## src/rtl/cpu_types_pkg.sv

```systemverilog
// rtl/cpu_types_pkg.sv - shared CPU types for the fetch stage
package cpu_types_pkg;

    typedef logic [31:0] word_t;

    typedef enum logic [1:0] {
        FETCH      = 2'd0,
        REDIR_PEND = 2'd1,
        HALTED     = 2'd2
    } fetch_state_t;

    localparam word_t PC_STEP = 32'd4;

    // Branch/jump targets are forced onto a word boundary.
    function automatic word_t align_word(input word_t addr);
        return {addr[31:2], 2'b00};
    endfunction

endpackage

```

## src/rtl/if_id_latch.sv

```systemverilog
// rtl/if_id_latch.sv - IF/ID pipeline register with flush > wen priority and freeze
module if_id_latch
    import cpu_types_pkg::*;
(
    input  logic        CLK,
    input  logic        nRST,
    input  logic        freeze,
    input  logic        flush,
    input  logic        wen,
    input  logic        fetch_ok,
    input  logic        ihit,
    input  logic [31:0] fetch_instr,
    input  logic [31:0] fetch_npc,
    output logic [31:0] instr,
    output logic [31:0] npc,
    output logic        valid
);

    always_ff @(posedge CLK or negedge nRST) begin
        if (!nRST) begin
            instr <= '0;
            npc   <= '0;
            valid <= 1'b0;
        end else if (!freeze) begin
            if (flush) begin
                instr <= '0;
                npc   <= '0;
                valid <= 1'b0;
            end else if (wen) begin
                // A wrong-path word is squashed to a zero bubble.
                instr <= fetch_ok ? fetch_instr : '0;
                npc   <= fetch_npc;
                valid <= fetch_ok & ihit;
            end
        end
    end

endmodule

```

## src/rtl/fetch_stage.sv

```systemverilog
// rtl/fetch_stage.sv - MIPS instruction-fetch stage: PC, redirect hold and IF/ID capture
module fetch_stage
    import cpu_types_pkg::*;
#(
    parameter logic [31:0] PC_INIT = 32'h0000_0000
) (
    input  logic        CLK,
    input  logic        nRST,
    input  logic        ihit,
    input  logic [31:0] imemload,
    output logic        imemREN,
    output logic [31:0] imemaddr,
    input  logic        pc_wen,
    input  logic        if_id_wen,
    input  logic        if_id_flush,
    input  logic        halt,
    input  logic        redirect,
    input  logic [31:0] redirect_pc,
    output logic [31:0] if_id_instr,
    output logic [31:0] if_id_npc,
    output logic        if_id_valid,
    output logic        halted
);

    fetch_state_t state;
    word_t        pc;
    word_t        pend_pc;
    word_t        pc_next_seq;
    word_t        target;
    logic         fetch_ok;

    assign pc_next_seq = pc + PC_STEP;
    assign target      = align_word(redirect_pc);
    assign fetch_ok    = (state == FETCH) && !redirect;

    always_ff @(posedge CLK or negedge nRST) begin
        if (!nRST) begin
            state   <= FETCH;
            pc      <= PC_INIT;
            pend_pc <= '0;
        end else begin
            case (state)
                FETCH: begin
                    if (halt) begin
                        state <= HALTED;
                    end else if (redirect) begin
                        if (pc_wen) begin
                            pc <= target;
                        end else begin
                            pend_pc <= target;
                            state   <= REDIR_PEND;
                        end
                    end else if (pc_wen) begin
                        pc <= pc_next_seq;
                    end
                end
                REDIR_PEND: begin
                    // A fresh redirect always supersedes the held target.
                    if (halt) begin
                        state <= HALTED;
                    end else if (redirect) begin
                        if (pc_wen) begin
                            pc    <= target;
                            state <= FETCH;
                        end else begin
                            pend_pc <= target;
                        end
                    end else if (pc_wen) begin
                        pc    <= pend_pc;
                        state <= FETCH;
                    end
                end
                HALTED: begin
                    state <= HALTED;
                end
                default: begin
                    state <= FETCH;
                end
            endcase
        end
    end

    assign imemaddr = pc;
    assign imemREN  = (state != HALTED);
    assign halted   = (state == HALTED);

    if_id_latch u_if_id (
        .CLK         (CLK),
        .nRST        (nRST),
        .freeze      (halted),
        .flush       (if_id_flush),
        .wen         (if_id_wen),
        .fetch_ok    (fetch_ok),
        .ihit        (ihit),
        .fetch_instr (imemload),
        .fetch_npc   (pc_next_seq),
        .instr       (if_id_instr),
        .npc         (if_id_npc),
        .valid       (if_id_valid)
    );

endmodule

```

## config.mk

```make
export PLATFORM = ihp-sg13g2
export DESIGN_NAME = fetch_stage
export DESIGN_NICKNAME = d
export VERILOG_FILES = /design/src/rtl/cpu_types_pkg.sv /design/src/rtl/if_id_latch.sv /design/src/rtl/fetch_stage.sv
export SDC_FILE = /design/constraint.sdc
export NUM_CORES = 1
export LEC_CHECK = 0
export BUFFER_PORTS_ARGS = -buffer_cell sg13g2_buf_2
export CAP_MARGIN = 10
export CELL_PAD_IN_SITES_DETAIL_PLACEMENT = 0
export CELL_PAD_IN_SITES_GLOBAL_PLACEMENT = 2
export CORE_ASPECT_RATIO = 0.9
export CORE_MARGIN = 25
export CORE_UTILIZATION = 32
export DETAILED_ROUTE_END_ITERATION = 12
export MAX_ROUTING_LAYER = Metal4
export PLACE_DENSITY_LB_ADDON = 0.1
export SLEW_MARGIN = 20
export SYNTH_ARGS = -nofsm -noshare
export SYNTH_HDL_FRONTEND = slang
export SYNTH_SLANG_ARGS = --single-unit
```

## constraint.sdc

```tcl
create_clock -name CLK -period 1.3 [get_ports CLK]
set_input_delay 0.26 -clock CLK [delete_from_list [all_inputs] [get_ports CLK]]
set_output_delay 0.26 -clock CLK [all_outputs]
set_load 0.1 [all_outputs]
```

==> flow_summary.ini, run 1 <==
[status]
run_status = complete, but fails checks
failed_checks = max-fanout violations, negative setup slack

[sta]
rsz0062_at_grt = true
finalHoldViolCount = 0
min_period_over_period = 1.00
fin_crit_ps = 1300
highest_clock_rate_ghz = 0.768
drv_fanout = 1
postLayoutSetupSlackWorst_ps = -2.93
final_max_slew_viol_count = 0
worst_hold_slack_ps = 68.1
timing.final.setup_violations = 1
tightestPinTransition_ps = 278
fin_skew_ps = 5.85
timing.max_slew.rel_slack = 0.889

[cts]
htree_num_levels = 5
tritoncts_num_sinks = 129
cts_tree = built
cts-root-buf = buf_8
path_clk_slew_ps = 30
clock_latency_of_the_later_clocked_register_in_the_worst_skew_pair_ps = 370
clock_path_buffers = 3
numCtsBuffers = 49

[critical_path]
r2r_slack_ps = -3
critPathMostFrequentCell = nand4_1
regToRegStartpoint = imemaddr[8]
worst-r2r-cell-count = 8
crit_path_top_delay_cell = dfrbpq_2
cp.required_ps = 1530
timing.critical_path.slowest_cell_delay_ps = 200
worst-setup-path-type = reg -> reg
worst_path_buffer_plus_inverter_count = 3
critPathMaxFanout = 8
timing.critical_path.arrival_ps = 1530
worst_r2r_endpoint = imemaddr[31]
timing.critical_path.max_delay_family = simple AND/OR/NAND/NOR gates
cp_cell_sequence = nand4_1 > buf_4 > nor4_2 > buf_8 > nand4_1 > buf_1 > a21o_1 > a22oi_1
cp-start-kind = register
cp-end-kind = register

[place]
final_hpwl_dp_mm = 28.9
io_buffer_count = 168
gpl.final_weighted_congestion = 0.645

[global_route]
grt_max_degree = 17
grt_pass1_wl_mm = 53.6
via_count_of_the_first_global_routing_pass = 7019
total_congestion_overflow_after_global_routing = 0
gr_usage_total = 0.109
antenna_violations_before_repair = 0

[floorplan]
core_region_area_um2 = 37100
boundary_pins = 171
die_height_um = 235
fp-row-count = 48
floorplan.tapcells = 0
die_width_um = 255
dieArea_um2 = 59800
initial_core_util = 0.326

[synth]
synth_seq_area_share = 0.522
synth.distinct_cells = 30
synth_seq_cells = 129
ys_warn_count = 1
post_synth_inst_count = 736
mapped_avg_cell_area_um2 = 16.5
synth_nets = 808
syn_area_um2 = 12100

[layout]
final_common_cell = buf_2
layout-drive-gt1-share = 0.297
finish.utilization = 0.450
final_net_count = 1163
antenna_cells_inserted = 0
n_fill_cell = 2297
syn_to_final_growth_pct = 37.9
most_frequent_cells_in_the_layout = buf_2, buf_1, dfrbpq_1

[power]
worst_voltage_drop_across_the_vdd_grid_v = 0.0122
p_sw_mw = 8.52
share_seq_of_total_power = 0.372
power.leakage_nw = 1380
comb_power_share = 0.391
power.density_cell_area_nw_per_um2 = 1320
clockPowerShare = 0.237
netSwitchingFraction = 0.385
p_int_mw = 13.6

[detailed_routing]
routedWlPerCell_um = 32.6
first_iter_violations = 341
totalWireLength_mm = 35.7
postRouteAntennaNets = 0
number_of_drc_violations_after_detailed_routing = 0
drt_pass1_iterations = 5
vias_per_cell = 6.01
route.vias.total = 6577

[job]
max-cap-violations = 0

[worst_hold_path]
whs_endpoint = u_if_id.instr[30]
min_path_type = in -> reg
worstHoldPathCells = 3
min-delay-start = imemload[30]
==> cells in the mapped netlist <==
cell	n	area share
dfrbpq_1	129	0.52
o21ai_1	84	0.063
inv_1	71	0.032
nand2_1	61	0.037
a21oi_1	55	0.041
a22oi_1	48	0.043
buf_1	47	0.028
mux2_1	32	0.048
nor3_1	31	0.023
nor2_1	28	0.017
nand3_1	22	0.016
a21o_1	18	0.019
xnor2_1	18	0.022
buf_2	14	0.010
nand4_1	14	0.013
and2_1	11	0.0082
a221oi_1	9	0.011
nand2b_1	8	0.0060
nor2b_1	6	0.0045
nand3b_1	5	0.0052
and4_1	4	0.0048
nor4_2	4	0.0072
and3_1	3	0.0031
or2_1	3	0.0022
xor2_1	3	0.0036
buf_8	2	0.0039
nor4_1	2	0.0018
or4_1	2	0.0024
buf_4	1	0.0012
or3_1	1	0.0010
==> cell type report <==
| type | instances | area (µm²) | share of cell area |
|---|---|---|---|
| flip-flops and latches | 129 | 6360 | 0.381 |
| clock buffers | 54 | 1540 | 0.0922 |
| clock inverters | 1 | 5.44 | 0.000326 |
| multi-input cells | 472 | 4940 | 0.296 |
| repair buffers | 368 | 3460 | 0.207 |
| inverters | 71 | 392 | 0.0235 |
==> metrics by stage <==
step	setup TNS, ps	setup WS [ps]	power, mW	instance area, µm²	instances
2_1_floorplan	-11150	-164	14.3	12300	736
3_5_place_dp	-705	-53.1	16.6	14700	1017
4_1_cts	-13.2	-13.2	22.0	16400	1075
5_1_grt	-622	-81.7	23.1	16700	1095
6_report	-2.93	-2.93	22.1	16700	1095
3_3_place_gp	-425	-24.0	16.5	14700	1017
==> per-layer routing <==
| layer | GRT usage | wire [µm] | vias to the layer above |
|---|---|---|---|
| Metal1 | - | - | 3379 |
| Metal2 | 0.196 | 19500 | 3126 |
| Metal3 | 0.127 | 15900 | 72 |
| Metal4 | 0 | 359 | 0 |
| Metal5 | - | 0 | - |
==> power groups by stage <==
| stage | clock network (mW) | registers [mW] | logic (mW) |
|---|---|---|---|
| floorplan | 0 | 12.0 | 2.35 |
| global placement | 0 | 8.23 | 8.31 |
| detailed placement | 0 | 8.25 | 8.34 |
| CTS | 5.31 | 8.22 | 8.44 |
| global route | 5.52 | 8.35 | 9.23 |
| finish | 5.24 | 8.22 | 8.65 |
==> how the worst max path moves through the flow <==
stage | start | to | slack [ps] | depth (start not counted)
2_1_floorplan | state[1] | u_if_id.npc[21] | -160 | 7
3_5_place_dp | imemaddr[8] | imemaddr[12] | -50 | 7
6_report | imemaddr[8] | imemaddr[31] | -3 | 8
5_1_grt | imemaddr[4] | imemaddr[31] | -80 | 8
4_1_cts | imemaddr[21] | imemaddr[30] | -10 | 7
3_3_place_gp | imemaddr[8] | u_if_id.npc[12] | -20 | 6
==> state kept, by name (all words and copies together), names as in the netlist <==
name and cells:
u_if_id.valid 1, imemaddr 32, u_if_id.instr 32, u_if_id.npc 32
pend_pc 30, state 2
==> worst min-delay path: stages <==
cell and delay, ps:
buf_2 60, a22oi_1 50, inv_1 30
==> timing repair <==
item,in CTS,in global routing
setup buffers,3,20
resized for setup,11,31
hold buffers,0,0
endpoints found under the setup margin,46,84
pin swaps,2,22
==> logic make-up after synthesis <==
group,synth area share
flip-flops,0.522
AND/OR/NAND/NOR,0.152
multiplexers,0.0480
AO/OA/AOI/OAI,0.177
XOR/XNOR,0.0252
buffers and inverters,0.0757
Power figures use the tool's default switching activity.
==> inputs of run 2 (changes only) <==
clock period = 1.1 ns   (was 1.3 ns; I/O delays follow)
==> flow_summary.ini, run 2 (same netlist as run 1, synthesis figures left out) <==
[power]
comb_power_share = 0.444
worst_voltage_drop_across_the_vdd_grid_v = 0.0404
netSwitchingFraction = 0.371
p_sw_mw = 10.6
share_seq_of_total_power = 0.339
clockPowerShare = 0.217
power.leakage_nw = 1300
power.density_cell_area_nw_per_um2 = 1510
p_int_mw = 17.9

[layout]
finish.utilization = 0.509
antenna_cells_inserted = 0
most_frequent_cells_in_the_layout = buf_2, buf_1, buf_8
syn_to_final_growth_pct = 56.1
final_design_area_no_fill_um2 = 18900
n_fill_cell = 2167
final_common_cell = buf_2
multi_input_comb_area_um2 = 5100
regArea_um2 = 6360
layout-drive-gt1-share = 0.377
final_net_count = 1238

[worst_hold_path]
min_path_type = in -> reg

[global_route]
grt_pass1_wl_mm = 55.1
total_congestion_overflow_after_global_routing = 0
grt_max_degree = 17
gr_usage_total = 0.113
antenna_violations_before_repair = 0
via_count_of_the_first_global_routing_pass = 7245

[cts]
tritoncts_num_sinks = 129
cts-root-buf = buf_8
cts_tree = built
clock_path_buffers = 3
numCtsBuffers = 49
clock_latency_of_the_later_clocked_register_in_the_worst_skew_pair_ps = 370
htree_num_levels = 5
path_clk_slew_ps = 20
hold_fix_buffer_count_after_cts = 0

[sta]
highest_clock_rate_ghz = 0.739
min_period_over_period = 1.23
tightestPinTransition_ps = 263
timing.max_slew.rel_slack = 0.895
finalHoldViolCount = 0
fin_skew_ps = 8.35
worst_hold_slack_ps = 34.0
fin_crit_ps = 1350
postLayoutSetupSlackWorst_ps = -252
rsz0062_at_grt = true
final_max_slew_viol_count = 0
drv_fanout = 1
timing.final.setup_violations = 69

[status]
failed_checks = max-fanout violations, negative setup slack
run_status = complete, but fails checks

[floorplan]
die_height_um = 235
initial_core_util = 0.326
boundary_pins = 171
floorplan.tapcells = 0
dieArea_um2 = 59800
die_width_um = 255
core_region_area_um2 = 37100
fp-row-count = 48

[detailed_routing]
postRouteAntennaNets = 0
route.vias.total = 6898
first_iter_violations = 371
number_of_drc_violations_after_detailed_routing = 0
routedWlPerCell_um = 31.8
totalWireLength_mm = 37.2
drt_pass1_iterations = 5
vias_per_cell = 5.90

[place]
gpl.final_weighted_congestion = 0.661
final_hpwl_dp_mm = 30.1
placedInstanceArea_um2 = 15500
io_buffer_count = 168
dpl_worst_slack_ps = -212

[critical_path]
worst-setup-path-type = reg -> reg
cp.required_ps = 1340
cp-start-kind = register
crit_path_top_delay_cell = or4_1
critPathMostFrequentCell = buf_4
cp_cell_sequence = nand3_1 > buf_4 > or4_1 > buf_4 > buf_8 > nor4_2 > buf_1 > xnor2_1 > o21ai_1
timing.critical_path.max_delay_family = simple AND/OR/NAND/NOR gates
worst_path_buffer_plus_inverter_count = 4
critPathMaxFanout = 7
r2r_slack_ps = -250
timing.critical_path.slowest_cell_delay_ps = 230
timing.critical_path.arrival_ps = 1590
cp-end-kind = register

[job]
max-cap-violations = 0
[run 2: through the flow]
step / instances / TNS (ps) / total power [mW]
floorplan: 736 / -27930 / 17.0
global placement: 1068 / -10880 / 19.9
detailed placement: 1068 / -13060 / 20.0
CTS: 1146 / -6430 / 27.8
global route: 1169 / -11520 / 29.6
finish: 1169 / -6530 / 28.5
[run 2: power groups by stage]
stage	Sequential (mW)	Clock (mW)	Combinational, mW
after floorplan	14.2	0	2.86
after global placement	9.64	0	10.3
after detailed placement	9.70	0	10.3
after CTS	9.66	6.21	11.9
after global routing	9.82	6.45	13.3
final	9.66	6.16	12.6
[run 2: timing repair]
action | 4_1_cts | 5_1_grt
setup buffers | 24 | 25
pin swaps | 31 | 46
gates resized for setup | 141 | 80
setup endpoints to repair | 127 | 115
[run 2: final timing paths]
| check | from | end | cells after the start |
|---|---|---|---|
| max | imemaddr[2] | u_if_id.npc[20] | 9 |
| min | imemload[6] | u_if_id.instr[6] | 3 |
| max reg2reg | imemaddr[2] | u_if_id.npc[20] | 9 |
| min reg2reg | u_if_id.npc[0] | u_if_id.npc[0] | 2 |
| max in group asynchronous | nRST | u_if_id.instr[2] | 4 |
| min in group asynchronous | nRST | u_if_id.npc[2] | 1 |
[run 2: worst reg2reg max path: stages (launching register included)]
cell and delay, ps:
dfrbpq_2 190, nand3_1 110, buf_4 120, or4_1 230, buf_4 110, buf_8 80
nor4_2 110, buf_1 120, xnor2_1 70, o21ai_1 80
[run 2: cell type report]
| type | instances | area share |
|---|---|---|
| clock buffers | 53 | 0.0811 |
| clock inverters | 1 | 0.000288 |
| inverters | 71 | 0.0207 |
| multi-input cells | 472 | 0.270 |
| flip-flops and latches | 129 | 0.337 |
| repair buffers | 443 | 0.292 |
[run 2: metal layers]
layer   GRT usage  routed length, µm  up-vias
Metal1          -                  -     3523
Metal2      0.206              20500     3222
Metal3      0.127              15800      153
Metal4    0.00204                836        0
Metal5          -                  0        -
==> inputs of run 3 (changes only) <==
BUFFER_PORTS_ARGS = -buffer_cell sg13g2_buf_4   (was -buffer_cell sg13g2_buf_2)
==> flow_summary.ini, run 3 (same netlist as run 1, synthesis figures left out) <==
[global_route]
via_count_of_the_first_global_routing_pass = 7214
grt_max_degree = 17
total_congestion_overflow_after_global_routing = 0
grt_pass1_wl_mm = 55.0
gr_usage_total = 0.113
antenna_violations_before_repair = 0

[floorplan]
floorplan.tapcells = 0
fp-row-count = 48
initial_core_util = 0.326
dieArea_um2 = 59800
core_region_area_um2 = 37100
die_width_um = 255
boundary_pins = 171
die_height_um = 235

[power]
power.density_cell_area_nw_per_um2 = 1480
netSwitchingFraction = 0.367
total_power_mw = 28.8
comb_power_share = 0.448
worst_voltage_drop_across_the_vdd_grid_v = 0.0247
share_seq_of_total_power = 0.337
p_sw_mw = 10.6
power.leakage_nw = 1280
clockPowerShare = 0.215
p_int_mw = 18.2

[detailed_routing]
first_iter_violations = 382
drt_pass1_iterations = 4
detailroute.wirelength.metal4_um = 780
metal3_length_mm = 15.8
wl_metal2_mm = 20.7
postRouteAntennaNets = 0
vias_per_cell = 5.92
totalWireLength_mm = 37.3
routedWlPerCell_um = 31.9
number_of_drc_violations_after_detailed_routing = 0
top_layer_used = Metal4
route.vias.total = 6938

[sta]
postLayoutSetupSlackWorst_ps = -208
tightestPinTransition_ps = 279
rsz0062_at_grt = true
final_max_slew_viol_count = 0
finalHoldViolCount = 0
timing.max_slew.rel_slack = 0.889
drv_fanout = 1
min_period_over_period = 1.19
highest_clock_rate_ghz = 0.764
fin_skew_ps = 10.1
fin_crit_ps = 1310
timing.final.setup_violations = 67
worst_hold_slack_ps = 29.2

[critical_path]
cp.required_ps = 1340
timing.critical_path.arrival_ps = 1550
regToRegStartpoint = imemaddr[2]
critPathMaxFanout = 8
cp-end-kind = register
worst_r2r_endpoint = imemaddr[21]
worst-r2r-cell-count = 9
r2r_slack_ps = -210
worst-setup-path-type = reg -> reg
startpoint = imemaddr[2]
cp-start-kind = register

[job]
max-cap-violations = 0

[layout]
final_common_cell = buf_4
syn_to_final_growth_pct = 61.1
antenna_cells_inserted = 0
n_fill_cell = 2100
finish.utilization = 0.526
most_frequent_cells_in_the_layout = buf_4, buf_1, dfrbpq_1
final_net_count = 1239
layout-drive-gt1-share = 0.378

[cts]
clock_path_buffers = 3
htree_num_levels = 5
cts-root-buf = buf_8
clock_latency_of_the_later_clocked_register_in_the_worst_skew_pair_ps = 370
numCtsBuffers = 49
tritoncts_num_sinks = 129
cts_tree = built
path_clk_slew_ps = 30

[status]
run_status = complete, but fails checks
failed_checks = max-fanout violations, negative setup slack

[worst_hold_path]
min-delay-start = imemload[6]
min_path_type = in -> reg
worstHoldPathCells = 3
whs_endpoint = u_if_id.instr[6]

[place]
dpl_worst_slack_ps = -203
io_buffer_count = 168
final_hpwl_dp_mm = 29.8
gpl.final_weighted_congestion = 0.659
-- run 3: area by class of cell --
class                           count  area (µm²)  share of cell area
Clock inverter                      1        5.44            0.000279
Inverter                           71         392              0.0201
Sequential cell                   129        6360               0.326
Multi-Input combinational cell    472        5120               0.262
Timing Repair Buffer              444        6090               0.312
Clock buffer                       54        1540              0.0790
-- run 3: worst max-delay path: stages (launching register included) --
cell      delay (ps)
dfrbpq_2         180
nand3_1          100
buf_4            110
nor4_2           140
buf_2            130
buf_8             90
nand4_1          160
buf_1            110
o21ai_1           80
a22oi_1           80
-- run 3: timing repair --
action	CTS	global route
hold endpoints to repair	0	5
endpoints found under the setup margin	110	108
hold buffers	0	5
setup buffers	24	32
pin swaps	37	66
gates resized for setup	97	74
-- run 3: through the flow --
step	instances	setup TNS [ps]	instance area [µm²]
floorplan	736	-27930	12400
global placement	1060	-11980	16300
detailed placement	1060	-11220	16300
CTS	1138	-5500	18600
global route	1171	-11560	19500
finish	1171	-5660	19500
-- run 3: power by group through the flow --
stage | Clock [mW] | Combinational (mW) | Sequential [mW]
6_report | 6.19 | 12.9 | 9.69
5_1_grt | 6.49 | 13.6 | 9.85
4_1_cts | 6.24 | 12.1 | 9.71
3_5_place_dp | 0 | 11.1 | 9.73
3_3_place_gp | 0 | 11.0 | 9.68
2_1_floorplan | 0 | 2.86 | 14.2
-- run 3: per-layer routing --
metal | up-vias | global-route usage
Metal1 | 3528 | -
Metal5 | - | -
Metal3 | 124 | 0.127
Metal2 | 3286 | 0.207
Metal4 | 0 | 0.00102
-- run 3: worst max-delay path by stage --
stage	endpoint
floorplan	u_if_id.npc[21]
global placement	u_if_id.npc[30]
detailed placement	u_if_id.npc[17]
CTS	u_if_id.npc[31]
global route	imemaddr[20]
finish	imemaddr[21]
